**src/rtl/y86_io_ctrl.sv**
```systemverilog
// Keyboard read/clear sequencer feeding an RX FIFO, plus a TTY writer that arbitrates
// CPU transmit against keyboard echo round-robin, with screen clear at top priority.
module y86_io_ctrl #(
  parameter  int RX_DEPTH = 4,
  parameter  int CW       = 7,
  localparam int PW       = $clog2(RX_DEPTH),
  localparam int NW       = PW + 1
) (
  input  logic          mclk,
  input  logic          reset,
  input  logic          KB_status,
  input  logic [CW-1:0] KB_data,
  output logic          KB_read_en,
  output logic          KB_clear,
  input  logic          TTY_ready,
  output logic [CW-1:0] TTY_data,
  output logic          TTY_en,
  output logic          TTY_clear,
  input  logic          echo_en,
  output logic          cpu_rx_valid,
  output logic [CW-1:0] cpu_rx_data,
  input  logic          cpu_rx_pop,
  input  logic          cpu_tx_valid,
  input  logic [CW-1:0] cpu_tx_data,
  output logic          cpu_tx_ready,
  input  logic          cpu_clr_req,
  output logic [NW-1:0] rx_count
);
  typedef enum logic [1:0] {KB_IDLE, KB_READ, KB_CAPT, KB_CLR} kb_state_e;
  typedef enum logic [1:0] {T_IDLE, T_WRITE, T_CLEAR, T_GUARD} tty_state_e;
  localparam logic SRC_HOLD = 1'b0;
  localparam logic SRC_ECHO = 1'b1;

  kb_state_e     kb_state_q, kb_state_d;
  tty_state_e    tty_state_q, tty_state_d;
  logic [CW-1:0] rx_mem [RX_DEPTH];
  logic [PW-1:0] wr_ptr_q, wr_ptr_d, rd_ptr_q, rd_ptr_d;
  logic [NW-1:0] count_q, count_d;
  logic          hold_full_q, hold_full_d, echo_full_q, echo_full_d;
  logic [CW-1:0] hold_data_q, hold_data_d, echo_data_q, echo_data_d;
  logic [CW-1:0] tty_data_q, tty_data_d;
  logic          tx_ready_q, tx_ready_d, clr_pend_q, clr_pend_d;
  logic          last_q, last_d, sel_q, sel_d;
  logic          rx_full, push, pop, grant_src, tty_start;

  assign rx_full   = (count_q == NW'(RX_DEPTH));
  assign push      = (kb_state_q == KB_CAPT);
  assign pop       = cpu_rx_pop && (count_q != '0);
  assign tty_start = (tty_state_q == T_IDLE) && (tty_state_d == T_WRITE);

  // Tie goes to whichever source was not granted last; reset leaves last=echo.
  always_comb begin
    if (hold_full_q && echo_full_q) grant_src = ~last_q;
    else                            grant_src = echo_full_q ? SRC_ECHO : SRC_HOLD;
  end

  always_ff @(posedge mclk or negedge reset) begin
    if (!reset) begin
      kb_state_q  <= KB_IDLE;
      tty_state_q <= T_IDLE;
    end else begin
      kb_state_q  <= kb_state_d;
      tty_state_q <= tty_state_d;
    end
  end

  always_comb begin
    kb_state_d = kb_state_q;
    case (kb_state_q)
      KB_IDLE: if (KB_status && !rx_full && (!echo_en || !echo_full_q)) kb_state_d = KB_READ;
      KB_READ: kb_state_d = KB_CAPT;
      KB_CAPT: kb_state_d = KB_CLR;
      KB_CLR:  kb_state_d = KB_IDLE;
      default: kb_state_d = KB_IDLE;
    endcase
  end

  always_comb begin
    tty_state_d = tty_state_q;
    case (tty_state_q)
      T_IDLE: begin
        if (TTY_ready) begin
          if (clr_pend_q)                      tty_state_d = T_CLEAR;
          else if (hold_full_q || echo_full_q) tty_state_d = T_WRITE;
        end
      end
      T_WRITE: tty_state_d = T_IDLE;
      T_CLEAR: tty_state_d = T_GUARD;
      T_GUARD: tty_state_d = T_IDLE;
      default: tty_state_d = T_IDLE;
    endcase
  end

  always_comb begin
    KB_read_en = (kb_state_q == KB_READ);
    KB_clear   = (kb_state_q == KB_CLR);
    TTY_en     = (tty_state_q == T_WRITE);
    TTY_clear  = (tty_state_q == T_CLEAR);
  end

  always_comb begin
    wr_ptr_d    = push ? wr_ptr_q + PW'(1) : wr_ptr_q;
    rd_ptr_d    = pop  ? rd_ptr_q + PW'(1) : rd_ptr_q;
    count_d     = count_q;
    if (push && !pop)      count_d = count_q + NW'(1);
    else if (pop && !push) count_d = count_q - NW'(1);

    hold_full_d = hold_full_q;
    hold_data_d = hold_data_q;
    echo_full_d = echo_full_q;
    echo_data_d = echo_data_q;
    if (TTY_en && sel_q == SRC_HOLD) hold_full_d = 1'b0;
    if (TTY_en && sel_q == SRC_ECHO) echo_full_d = 1'b0;
    if (cpu_tx_valid && tx_ready_q) begin
      hold_full_d = 1'b1;
      hold_data_d = cpu_tx_data;
    end
    // A queued echo is never overwritten, even if echo_en toggled mid-read.
    if (push && echo_en && !echo_full_d) begin
      echo_full_d = 1'b1;
      echo_data_d = KB_data;
    end
    tx_ready_d  = ~hold_full_d;

    clr_pend_d  = (clr_pend_q && !TTY_clear) || cpu_clr_req;
    last_d      = TTY_en ? sel_q : last_q;
    sel_d       = tty_start ? grant_src : sel_q;
    tty_data_d  = tty_data_q;
    if (tty_start) tty_data_d = (grant_src == SRC_ECHO) ? echo_data_q : hold_data_q;
  end

  always_ff @(posedge mclk or negedge reset) begin
    if (!reset) begin
      wr_ptr_q    <= '0;
      rd_ptr_q    <= '0;
      count_q     <= '0;
      hold_full_q <= 1'b0;
      hold_data_q <= '0;
      echo_full_q <= 1'b0;
      echo_data_q <= '0;
      tx_ready_q  <= 1'b0;
      clr_pend_q  <= 1'b0;
      last_q      <= SRC_ECHO;
      sel_q       <= SRC_HOLD;
      tty_data_q  <= '0;
    end else begin
      wr_ptr_q    <= wr_ptr_d;
      rd_ptr_q    <= rd_ptr_d;
      count_q     <= count_d;
      hold_full_q <= hold_full_d;
      hold_data_q <= hold_data_d;
      echo_full_q <= echo_full_d;
      echo_data_q <= echo_data_d;
      tx_ready_q  <= tx_ready_d;
      clr_pend_q  <= clr_pend_d;
      last_q      <= last_d;
      sel_q       <= sel_d;
      tty_data_q  <= tty_data_d;
    end
  end

  always_ff @(posedge mclk) begin
    if (push) rx_mem[wr_ptr_q] <= KB_data;
  end

  assign cpu_rx_valid = (count_q != '0);
  assign cpu_rx_data  = cpu_rx_valid ? rx_mem[rd_ptr_q] : '0;
  assign rx_count     = count_q;
  assign TTY_data     = tty_data_q;
  assign cpu_tx_ready = tx_ready_q;
endmodule
```
**config.mk**
```make
export PLATFORM = asap7
export DESIGN_NAME = y86_io_ctrl
export DESIGN_NICKNAME = d
export VERILOG_FILES = /design/src/rtl/y86_io_ctrl.sv
export SDC_FILE = /design/constraint.sdc
export NUM_CORES = 1
export LEC_CHECK = 0
export BUFFER_PORTS_ARGS = -buffer_cell BUFx2_ASAP7_75t_R
export CORE_MARGIN = 1
export CORE_UTILIZATION = 52
export CORNER = TC
export DETAILED_ROUTE_END_ITERATION = 12
export PLACE_DENSITY = 0.77
export SLEW_MARGIN = 20
export SYNTH_ARGS = -nofsm -noshare
export SYNTH_HDL_FRONTEND = slang
export SYNTH_SLANG_ARGS = --single-unit
```
**constraint.sdc**
```tcl
# times in ps, capacitances in fF
create_clock -name mclk -period 210 [get_ports mclk]
set_input_delay 21 -clock mclk [delete_from_list [all_inputs] [get_ports mclk]]
set_output_delay 21 -clock mclk [all_outputs]
set_load 1 [all_outputs]
```
Yosys cells after proc, flatten, opt, wreduce, memory -nomap -nowiden:

Memory sizes are Yosys's and may differ from the RTL's.
Index checks and enable logic that the tools add are counted.

* bits in registers: 38
* bits in latches: 0
* memory bits (writable): 28
* ROM bits: 0
* bits of input ports: 22
* output and inout bits: 23
* word-level logic and storage cells: 77
* memories: 1

* $add $sub $neg: 4
* $mul: 0
* div/mod/pow operators: 0
* magnitude comparators: 0
* equality and inequality tests: 9
* shift operators: 0
* muxes and demuxes: 18
* bitwise gates (word level): 3
* reduce and logical (&&, ||, !) cells: 28

Memories
* rx_mem: words 4, width 7, rd ports 1, clocked after Yosys merged registers in 0, wr ports 1, line 36 `logic [CW-1:0] rx_mem [RX_DEPTH];`

Operators by type and width (count)
* 7-bit two-way mux: 2
* 1-bit logical AND: 13
* 2-bit == test (second input constant): 4
* 1-bit two-way mux: 8
* 2-bit two-way mux: 4
* 2-bit one-hot mux with 4 select lines: 1
* 1-bit logical NOT: 7
* 2-bit by 1-bit == test with 1-bit output (second input constant): 3
* 3-bit two-way mux: 2
* 2-bit one-hot mux with 3 select lines: 1
* 2-bit by 1-bit adder with 2-bit output (second input constant): 2
* 2-bit logical NOT: 2
* 3-bit by 1-bit adder with 3-bit output (second input constant): 1
* 3-bit == test (second input constant): 1
* 1-bit logical OR: 3
* 1-bit inverter: 3
* 3-bit nonzero test: 1
* 3-bit by 1-bit subtractor with 3-bit output (second input constant): 1
* 2-bit inequality test (second input constant): 1
* 2-bit nonzero test: 1
* 2-bit OR reduction: 1

Depth between registers and ports, before layout:

Gate-level depths: netlist (run 1).

* word-level depth: 7
* gate-level depth with buffers: 6
* depth with buffers taken out: 4

Worst setup path after synthesis (run 1):

OpenSTA, ideal clock, no wires.

* path type: flip-flop to flip-flop
* start: reg kb_state_q[0]
* end: mem rx_mem[0][3]
* setup time: 17.5 ps
* data arrival time: 213.7 ps
* data required time: 192.5 ps
* path slack: -21.2 ps
* stages on the path, launching flop included: 6
* clock period less this slack: 231.2 ps
* path through: DFFASRHQNx1 INVx4 OR4x2 BUFx6f NAND2x1 OA21x2

* word-level cells in the longest chain between the ends: 3

RTL lines
* start, declared: line 34 `kb_state_e kb_state_q, kb_state_d;`
* start signal, assigned: line 62 `kb_state_q <= kb_state_d;`
* 2-bit == test: line 47 `assign push = (kb_state_q == KB_CAPT);`
* 1-bit two-way mux: line 163 `if (push) rx_mem[wr_ptr_q] <= KB_data;`
* 1-bit two-way mux (not written as such): line 163
* end, declared: line 36

No other way between the ends.

Worst setup path in the final report (run 1):

* start: reg rd_ptr_q[1]
* end: out cpu_rx_data[3]

* word-level cells in the longest chain between the ends: 2

RTL lines
* start, declared: line 37 `logic [PW-1:0] wr_ptr_q, wr_ptr_d, rd_ptr_q, rd_ptr_d;`
* start signal, assigned: line 148 `rd_ptr_q <= rd_ptr_d;`
* memory 4 x 7 bit
* 7-bit two-way mux: line 167 `assign cpu_rx_data = cpu_rx_valid ? rx_mem[rd_ptr_q] : '0;`
* end, declared: line 21 `output logic [CW-1:0] cpu_rx_data,`

No other way between the ends.

==> impl_metrics.env, run 1 <==
export IMPL_status="finished, violations left"
export IMPL_violations="hold timing, setup timing"
export IMPL_startpoint="rd_ptr_q[1]"
export IMPL_m4_usage=0.0231
export IMPL_fp_dieArea_sq_um=130
export IMPL_yosysTopAreaCell="DFFASRHQNx1"
export IMPL_synth_cell_types=30
export IMPL_pin_count=45
export IMPL_grt_busiest_layer="M2"
export IMPL_power_density_nw_per_um2=37900
export IMPL_dieWidth_microns=11.4
export IMPL_grt_pass1_vias=3383
export IMPL_dr_total_vias=3567
export IMPL_critPathCaptureType="output port"
export IMPL_ctsHtreeMaxLevel=3
export IMPL_coreArea_sq_um=85.8
export IMPL_grt_usage=0.0913
export IMPL_antenna_cells=0
export IMPL_synth_top_area_frac=0.312
export IMPL_dp_hpwl_microns=614
export IMPL_grt_overflow_total=0
export IMPL_cp_arrival_ps=265
export IMPL_synth_commonest_cells="NAND2x1, OA21x2, INVx1"
export IMPL_yosys_warnings=1
export IMPL_io_buffers=44
export IMPL_m4WireLength_microns=86
export IMPL_placementRows=34
export IMPL_rrSetupSlack_ps=-21
export IMPL_cts_buffer_depth=2
export IMPL_nets=525
export IMPL_m3_usage=0.187
export IMPL_critical_path_class="reg2out"
export IMPL_finalSetupViolCount=54
export IMPL_drive_gt1_frac=0.518
export IMPL_path_clk_slew_ps=37
export IMPL_startpoint_type="register"
export IMPL_numCtsBuffers=9
export IMPL_r2r_start="hold_full_q"
export IMPL_drt_m2_wl_microns=351
export IMPL_ys_seq_area_frac=0.489
export IMPL_hold_viol_final=1
export IMPL_final_max_slew_viol_count=0
export IMPL_chipHeight_microns=11.4
export IMPL_grt_util_m2=0.207
export IMPL_crit_fanout=29
export IMPL_grt_pass1_wl_mm=1.58
export IMPL_p_leak_nw=49.3
export IMPL_whs_ps=-0.638
export IMPL_peakVddDrop_mv=13.7
export IMPL_syn_inst=327
export IMPL_globalplace_congestion=0.545
export IMPL_fin_ws_ps=-76.4
export IMPL_r2r_end="TTY_data[5]"
export IMPL_syn_area_sq_um=46.1
export IMPL_final_setup_tns_ps=-939
export IMPL_synthTopCellsByArea="DFFASRHQNx1, DFFHQNx1, OA21x2"
export IMPL_grt_max_degree=30
export IMPL_wl_m3_microns=494
export IMPL_rsz0062_at_grt="yes"
export IMPL_post_route_min_period_ps=286
export IMPL_via_per_inst=6.19
export IMPL_synth_ff_type="DFFASRHQNx1"
export IMPL_final_util=0.738
export IMPL_post_route_period_util=1.36
export IMPL_initial_core_util=0.538
export IMPL_cts_sinks=66
export IMPL_fin_skew_ps=8.23
export IMPL_root_buffer="BUFx2"
export IMPL_cts_tree="built"
export IMPL_drt_total_wl_microns=965
export IMPL_relSlewSlack=0.626
export IMPL_reg2reg_depth=4
export IMPL_place_ws_ps=-17.4
export IMPL_routedWlPerCell_microns=1.68
export IMPL_drc=0
export IMPL_dr_pass1_iters=4
export IMPL_fmax_mhz=3490
export IMPL_worst_ep_required_time_ps=189
export IMPL_syn_to_final_growth_pct=37.2
export IMPL_hold_class="in2async"
export IMPL_design_power_total_mw=2.40
export IMPL_clk_latency_ps=65
export IMPL_syn_avg_cell_area_sq_um=0.141
export IMPL_max_cap_viol_count=0
export IMPL_detail_route_antenna_nets=0
export IMPL_ys_seq_elements=66
export IMPL_dr_first_iter_drc_count=60
export IMPL_async_flop_share=0.576
export IMPL_tightest_slew_ps=120
-- sequential cells by signal, indices dropped and copies added (netlist names) --
register	cells
TTY_data	7
clr_pend_q	1
cpu_tx_ready	1
echo_data_q	7
echo_full_q	1
hold_data_q	7
hold_full_q	1
kb_state_q	2
last_q	1
rd_ptr_q	2
rx_count	3
rx_mem	28
sel_q	1
tty_state_q	2
wr_ptr_q	2
-- cells in the final DEF (no fill, tap or decap), drive strengths merged, types with 7 or more instances in the layout --
cell,synthesis,final
NAND2,48,48
DFFASRHQN,38,38
AO21,24,24
AND2,15,15
OR4,4,8
AOI21,7,7
TIEHI,1,38
BUF,13,148
OA211,15,15
XNOR2,7,7
OA21,48,48
AND3,12,13
INV,47,50
DFFHQN,28,28
NOR2,10,10
-- area by class of cell --
class | instances | area, sq um
tie cells | 38 | 1.66
well taps | 68 | 1.98
fillers | 420 | 22.5
multi-input cells | 206 | 21.8
flip-flops and latches | 66 | 22.6
clock buffers | 13 | 1.28
clock inverters | 3 | 0.248
inverters | 47 | 2.25
repair buffers | 135 | 11.5
-- kinds of logic after synthesis --
kind of cell           synth area share
buffers and inverters            0.0768
XOR/XNOR                         0.0243
AO/OA/AOI/OAI                     0.221
flip-flops                        0.489
AND/OR/NAND/NOR                   0.187
other                          0.000948
-- layer usage --
metal | vias up | share of wire
M1 | 1398 | -
M2 | 1915 | 0.36
M3 | 211 | 0.51
M4 | 43 | 0.089
M5 | 0 | 0.034
M6 | 0 | 0
M7 | - | 0
-- worst max-delay path, stage by stage (launching register included) --
cell and delay [ps]:
DFFASRHQNx1 65, BUFx10 32, NAND2x1 13, OA211x2 36
OA21x2 24, BUFx2 19
-- worst max path at each step --
stage / slack (ps) / to / cells past startpoint
2_1_floorplan: -21 / rx_mem[0][3] / 5
3_3_place_gp: -9 / echo_data_q[2] / 4
3_5_place_dp: -17 / echo_data_q[3] / 4
4_1_cts: -72 / cpu_rx_data[3] / 5
5_1_grt: -86 / cpu_rx_data[3] / 5
6_report: -76 / cpu_rx_data[3] / 5
-- what timing repair did --
action / CTS / global route
hold buffers: 43 / 1
setup buffers: 14 / 8
pin swaps: 17 / 15
endpoints found under the hold margin: 87 / 1
endpoints found under the setup margin: 59 / 60
gates cloned: 5 / 1
gates resized for setup: 35 / 10
-- metrics by stage --
step / cells / cell area [sq um]
5_1_grt: 576 / 63.3
6_report: 576 / 63.3
4_1_cts: 567 / 62.1
2_1_floorplan: 364 / 47.8
3_3_place_gp: 491 / 54.1
3_5_place_dp: 491 / 54.1
-- power by group --
group / switching [mW] / internal, mW
Clock: 0.137 / 0.105
Sequential: 0.142 / 0.679
Combinational: 0.550 / 0.787
Total: 0.829 / 1.57
(Power assumes the default switching activity.)
==> run 2, diff against run 1 <==
==> config.mk (replaced) <==
export PLATFORM = asap7
export DESIGN_NAME = y86_io_ctrl
export DESIGN_NICKNAME = d
export VERILOG_FILES = /design/src/rtl/y86_io_ctrl.sv
export SDC_FILE = /design/constraint.sdc
export NUM_CORES = 1
export LEC_CHECK = 0
export CORE_ASPECT_RATIO = 1.25
export CORE_MARGIN = 1
export CORE_UTILIZATION = 57
export CORNER = TC
export DETAILED_ROUTE_END_ITERATION = 12
export DONT_BUFFER_PORTS = 1
export PLACE_DENSITY = 0.78
export SLEW_MARGIN = 20
export SYNTH_ARGS = -nofsm -noshare
export SYNTH_HDL_FRONTEND = slang
export SYNTH_SLANG_ARGS = --single-unit
==> run 2 against run 1 <==
Compared with the run above:
- the run ends with setup timing unresolved
- die area is 7.1% lower
- non-clock buffer count decreased by 24
- routed wire length grew 3.1%
- clock-buffer cell count shrank 1
- first-iteration DRC count did not move
- sequential share of layout area is 0.83 points higher
- setup slack gained 20 ps
- core utilization rose by 5.8 points
- cell count shrank 3.5%
- critical endpoint is now cpu_rx_data[4]
- worst hold slack gained 0.84 ps
- fmax grew 7.3%
- combinational power is 6% lower
==> impl_metrics.env, run 2 (synthesis gave the netlist of run 1 again) <==
export IMPL_drt_total_wl_microns=995
export IMPL_critPathMaxStageDelay_ps=67
export IMPL_syn_to_final_growth_pct=34.1
export IMPL_p_leak_nw=47.6
export IMPL_critPathTopFamily="flip-flops"
export IMPL_io_buffers=0
export IMPL_detail_route_antenna_nets=0
export IMPL_post_route_min_period_ps=267
export IMPL_fmax_mhz=3750
export IMPL_status="finished, violations left"
export IMPL_reg2reg_depth=5
export IMPL_multiInputGateArea_sq_um=21.9
export IMPL_ctsHtreeMaxLevel=3
export IMPL_final_max_slew_viol_count=0
export IMPL_cp_arrival_ps=246
export IMPL_violations="setup timing"
export IMPL_placedInstanceArea_sq_um=50.7
export IMPL_nets=501
export IMPL_dr_pass1_iters=4
export IMPL_startpoint_type="register"
export IMPL_cts_sinks=66
export IMPL_final_common_cell="BUFx2"
export IMPL_place_ws_ps=-16.1
export IMPL_dr_total_vias=3495
export IMPL_dr_first_iter_drc_count=60
export IMPL_largest_register="rx_mem"
export IMPL_final_area_sq_um=61.9
export IMPL_via_per_inst=6.29
export IMPL_path_cells="BUFx10 -> NAND2x1 -> OA211x2 -> OA21x2"
export IMPL_dp_hpwl_microns=575
export IMPL_peakVddDrop_mv=9.61
export IMPL_post_route_period_util=1.27
export IMPL_whs_ps=0.205
export IMPL_final_cell_mix="BUFx2, OA21x2, NAND2x1"
export IMPL_fp_dieArea_sq_um=121
export IMPL_routedWlPerCell_microns=1.79
export IMPL_fin_skew_ps=6.46
export IMPL_chipHeight_microns=12.1
export IMPL_pin_count=45
export IMPL_clk_latency_ps=65
export IMPL_grt_overflow_total=0
export IMPL_max_cap_viol_count=0
export IMPL_initial_core_util=0.594
export IMPL_cp_num_cells=4
export IMPL_placementRows=36
export IMPL_fin_ws_ps=-56.8
export IMPL_critPathCaptureType="output port"
export IMPL_finalSetupViolCount=57
export IMPL_worst_ep_required_time_ps=189
export IMPL_power_density_nw_per_um2=38200
export IMPL_tightest_slew_ps=166
export IMPL_drive_gt1_frac=0.496
export IMPL_path_clk_slew_ps=36
export IMPL_largest_reg_flops=28
export IMPL_nFillCells=357
export IMPL_coreArea_sq_um=77.7
export IMPL_cts_tree="built"
export IMPL_rsz0062_at_grt="yes"
export IMPL_cts_buffer_depth=2
export IMPL_numCtsBuffers=9
export IMPL_hold_viol_final=0
export IMPL_crit_fanout=29
export IMPL_drc=0
export IMPL_grt_pass1_vias=3296
export IMPL_register_area_sq_um=22.6
export IMPL_grt_usage=0.100
export IMPL_critPathBufInv=1
export IMPL_critical_path_class="reg2out"
export IMPL_root_buffer="BUFx2"
export IMPL_grt_max_degree=39
export IMPL_antenna_cells=0
export IMPL_relSlewSlack=0.483
export IMPL_hold_class="in2async"
export IMPL_globalplace_congestion=0.556
export IMPL_critPathSlowestCell="DFFASRHQNx1"
export IMPL_dieWidth_microns=10.0
export IMPL_grt_pass1_wl_mm=1.55
-- run 2: what timing repair did --
action / 4_1_cts / 5_1_grt
resized for setup: 22 / 20
hold buffers: 60 / 8
cloned: 6 / 1
hold endpoints to repair: 92 / 8
setup buffers: 14 / 5
pin swaps: 16 / 12
setup endpoints to repair: 58 / 59
-- run 2: area by class of cell --
type                       instances  area share
tie                               38      0.0269
inverter                          47      0.0372
sequential                        66       0.365
tap                               72      0.0339
multi-input combinational        206       0.354
clock buffer                      12      0.0243
timing repair buffer             111       0.154
clock inverter                     4     0.00542
-- run 2: where the power goes --
group / total [mW] / switching (mW) / leakage (nW) / internal [mW]
clock network: 0.282 / 0.143 / 2.33 / 0.139
logic: 1.26 / 0.542 / 32.1 / 0.717
registers: 0.823 / 0.144 / 13.2 / 0.679
-- run 2: stage by stage --
step	utilization	cells	power [mW]	TNS [ps]
floorplan	-	364	1.69	-301
global placement	0.653	447	1.81	-198
detailed placement	0.653	447	1.82	-301
CTS	0.773	543	2.29	-676
global route	0.796	556	2.44	-1124
finish	0.796	556	2.37	-913
-- run 2: layer usage --
| layer | vias up | global-route usage | routed length (microns) |
|---|---|---|---|
| M2 | 1890 | 0.197 | 316 |
| M1 | 1350 | - | - |
| M3 | 214 | 0.221 | 550 |
| M7 | - | 0 | 0 |
| M5 | 0 | 0.0370 | 36 |
| M4 | 41 | 0.0310 | 92 |
| M6 | 0 | 0 | 0 |
-- run 2: path summary, 6_finish.rpt --
| path | startpoint | endpoint | slack, ps |
|---|---|---|---|
| min reg2reg | echo_data_q[4] | TTY_data[4] | 62 |
| max | rd_ptr_q[1] | cpu_rx_data[4] | -57 |
| min in group mclk | echo_en | echo_full_q | 3 |
| max reg2reg | kb_state_q[1] | rx_count[1] | -19 |
| min | reset | echo_full_q | 0.2 |
| max in group asynchronous | reset | last_q | 138 |
==> run 3, diff against run 2 <==
==> constraint.sdc (replaced) <==
# times in ps, capacitances in fF
create_clock -name mclk -period 210 [get_ports mclk]
set_input_delay 31.5 -clock mclk [delete_from_list [all_inputs] [get_ports mclk]]
set_output_delay 31.5 -clock mclk [all_outputs]
set_load 1 [all_outputs]
==> run 3 against run 2 <==
Compared with the run above:
- the flow still finishes with violations (setup timing)
- combinational power is 4% higher
- clock-buffer cell count stayed put
- largest power group unchanged
- cell area is 0.68% lower
- die area stayed put
- routed wire length is 1.4% higher
- critical path type unchanged
- register-to-register slack worse by 9 ps
- fmax is 6.9% lower
- via count is 1.5% lower
- core utilization is 0.54 points lower
- flip-flop and latch count stayed put
==> impl_metrics.env, run 3 (synthesis gave the netlist of run 1 again) <==
export IMPL_status="finished, violations left"
export IMPL_violations="setup timing"
export IMPL_grt_busiest_layer="M3"
export IMPL_via_per_inst=6.28
export IMPL_cp_arrival_ps=255
export IMPL_grt_util_m2=0.185
export IMPL_critPathMaxStageDelay_ps=74
export IMPL_wl_m3_microns=559
export IMPL_cts_buffer_depth=2
export IMPL_dr_first_iter_drc_count=73
export IMPL_dr_total_vias=3441
export IMPL_hold_class="in2async"
export IMPL_path_clk_slew_ps=37
export IMPL_path_cells="BUFx3 -> NAND2x1 -> OA211x2 -> OA21x2"
export IMPL_final_cell_mix="BUFx2, OA21x2, NAND2x1"
export IMPL_grt_overflow_total=0
export IMPL_chipHeight_microns=12.1
export IMPL_final_max_slew_viol_count=0
export IMPL_fin_skew_ps=6.61
export IMPL_drive_gt1_frac=0.483
export IMPL_clk_latency_ps=64
export IMPL_peakVddDrop_mv=9.52
export IMPL_drt_total_wl_mm=1.01
export IMPL_placementRows=36
export IMPL_m4_usage=0.0341
export IMPL_numCtsBuffers=9
export IMPL_m4WireLength_microns=88
export IMPL_dr_pass1_iters=4
export IMPL_largest_register="rx_mem"
export IMPL_whs_ps=4.45
export IMPL_cts_sinks=66
export IMPL_dieWidth_microns=10.0
export IMPL_tightest_slew_ps=166
export IMPL_dp_hpwl_microns=578
export IMPL_stdcell_count=548
export IMPL_grt_pass1_wl_mm=1.52
export IMPL_max_cap_viol_count=0
export IMPL_post_route_min_period_ps=287
export IMPL_routedWlPerCell_microns=1.84
export IMPL_m3_usage=0.217
export IMPL_final_setup_tns_ps=-1330
export IMPL_critical_path_class="reg2out"
export IMPL_coreArea_sq_um=77.7
export IMPL_globalplace_congestion=0.542
export IMPL_root_buffer="BUFx2"
export IMPL_grt_pass1_vias=3300
export IMPL_rsz0062_at_grt="yes"
export IMPL_fmax_mhz=3490
export IMPL_fp_dieArea_sq_um=121
export IMPL_grt_max_degree=39
export IMPL_pin_count=45
export IMPL_crit_fanout=9
export IMPL_post_place_cells=452
export IMPL_initial_core_util=0.594
export IMPL_power_density_nw_per_um2=39300
export IMPL_final_common_cell="BUFx2"
export IMPL_antenna_cells=0
export IMPL_syn_to_final_growth_pct=33.1
export IMPL_relSlewSlack=0.480
export IMPL_critPathSlowestCell="DFFASRHQNx1"
export IMPL_fin_ws_ps=-76.5
export IMPL_nets=493
export IMPL_startpoint_type="register"
export IMPL_final_util=0.791
export IMPL_drt_m2_wl_microns=313
export IMPL_io_buffers=0
export IMPL_worst_ep_required_time_ps=179
export IMPL_largest_reg_flops=28
export IMPL_cts_tree="built"
export IMPL_hold_viol_final=0
export IMPL_ctsHtreeMaxLevel=3
export IMPL_critPathCaptureType="output port"
export IMPL_detail_route_antenna_nets=0
export IMPL_drc=0
export IMPL_finalSetupViolCount=52
export IMPL_grt_usage=0.0982
export IMPL_p_leak_nw=47.5
export IMPL_post_route_period_util=1.36
-- run 3: cell types whose count changed in the layout (fill, tap and decap cells not counted), moves of 2 or more --
cell    previous run  this run
INVx2              6         4
BUFx3             30        41
BUFx2             77        57
INVx3              2         4
BUFx6f            11        14
-- run 3: worst max-delay path, delay by kind of cell, from the launching register on --
kind                   cells  cell delay, ps
buffers and inverters      1              36
AO/OA/AOI/OAI              2              66
AND/OR/NAND/NOR            1              14
flip-flops                 1              74
-- run 3: worst paths after layout --
check                               from             end  depth (start not counted)  slack (ps)
max                          rd_ptr_q[1]  cpu_rx_data[2]                          4         -77
min                                reset     rx_count[0]                          2           4
max reg2reg                kb_state_q[0]    rx_mem[0][6]                          5         -27
min reg2reg                 rx_mem[2][0]    rx_mem[2][0]                          2          64
max in group asynchronous          reset          last_q                          2         128
min in group mclk             KB_data[2]    rx_mem[2][2]                          3           7
-- run 3: per-layer routing --
metal,vias to the layer above,share of wire
M2,1870,0.31
M5,0,0.049
M7,-,0
M4,45,0.087
M6,0,0
M1,1333,-
M3,193,0.55
-- run 3: layout make-up --
cell class                      count  area [sq um]
Tap cell                           72          2.10
Tie cell                           38          1.66
Clock inverter                      4         0.335
Inverter                           47          2.26
Clock buffer                       12          1.50
Timing Repair Buffer              103          9.13
Sequential cell                    66          22.6
Fill cell                         366          16.2
Multi-Input combinational cell    206          21.9
-- run 3: timing repair --
action	CTS	global route
resized for setup	19	17
cloned	5	1
pin swaps	17	22
hold buffers	47	1
setup buffers	19	8
setup endpoints to repair	61	61
hold endpoints to repair	90	3
-- run 3: stage by stage --
stage | cell area (sq um) | setup slack, ps | total power [mW]
floorplan | 47.8 | -21.1 | 1.69
global placement | 51.1 | -9.06 | 1.82
detailed placement | 51.1 | -14.6 | 1.84
CTS | 60.0 | -66.4 | 2.32
global route | 61.4 | -85.2 | 2.49
finish | 61.4 | -76.5 | 2.42
-- run 3: power breakdown --
part / internal (mW) / total (mW) / leakage [nW] / switching, mW
Sequential: 0.679 / 0.822 / 13.2 / 0.143
Clock: 0.139 / 0.281 / 2.33 / 0.143
Combinational: 0.753 / 1.31 / 32.0 / 0.560
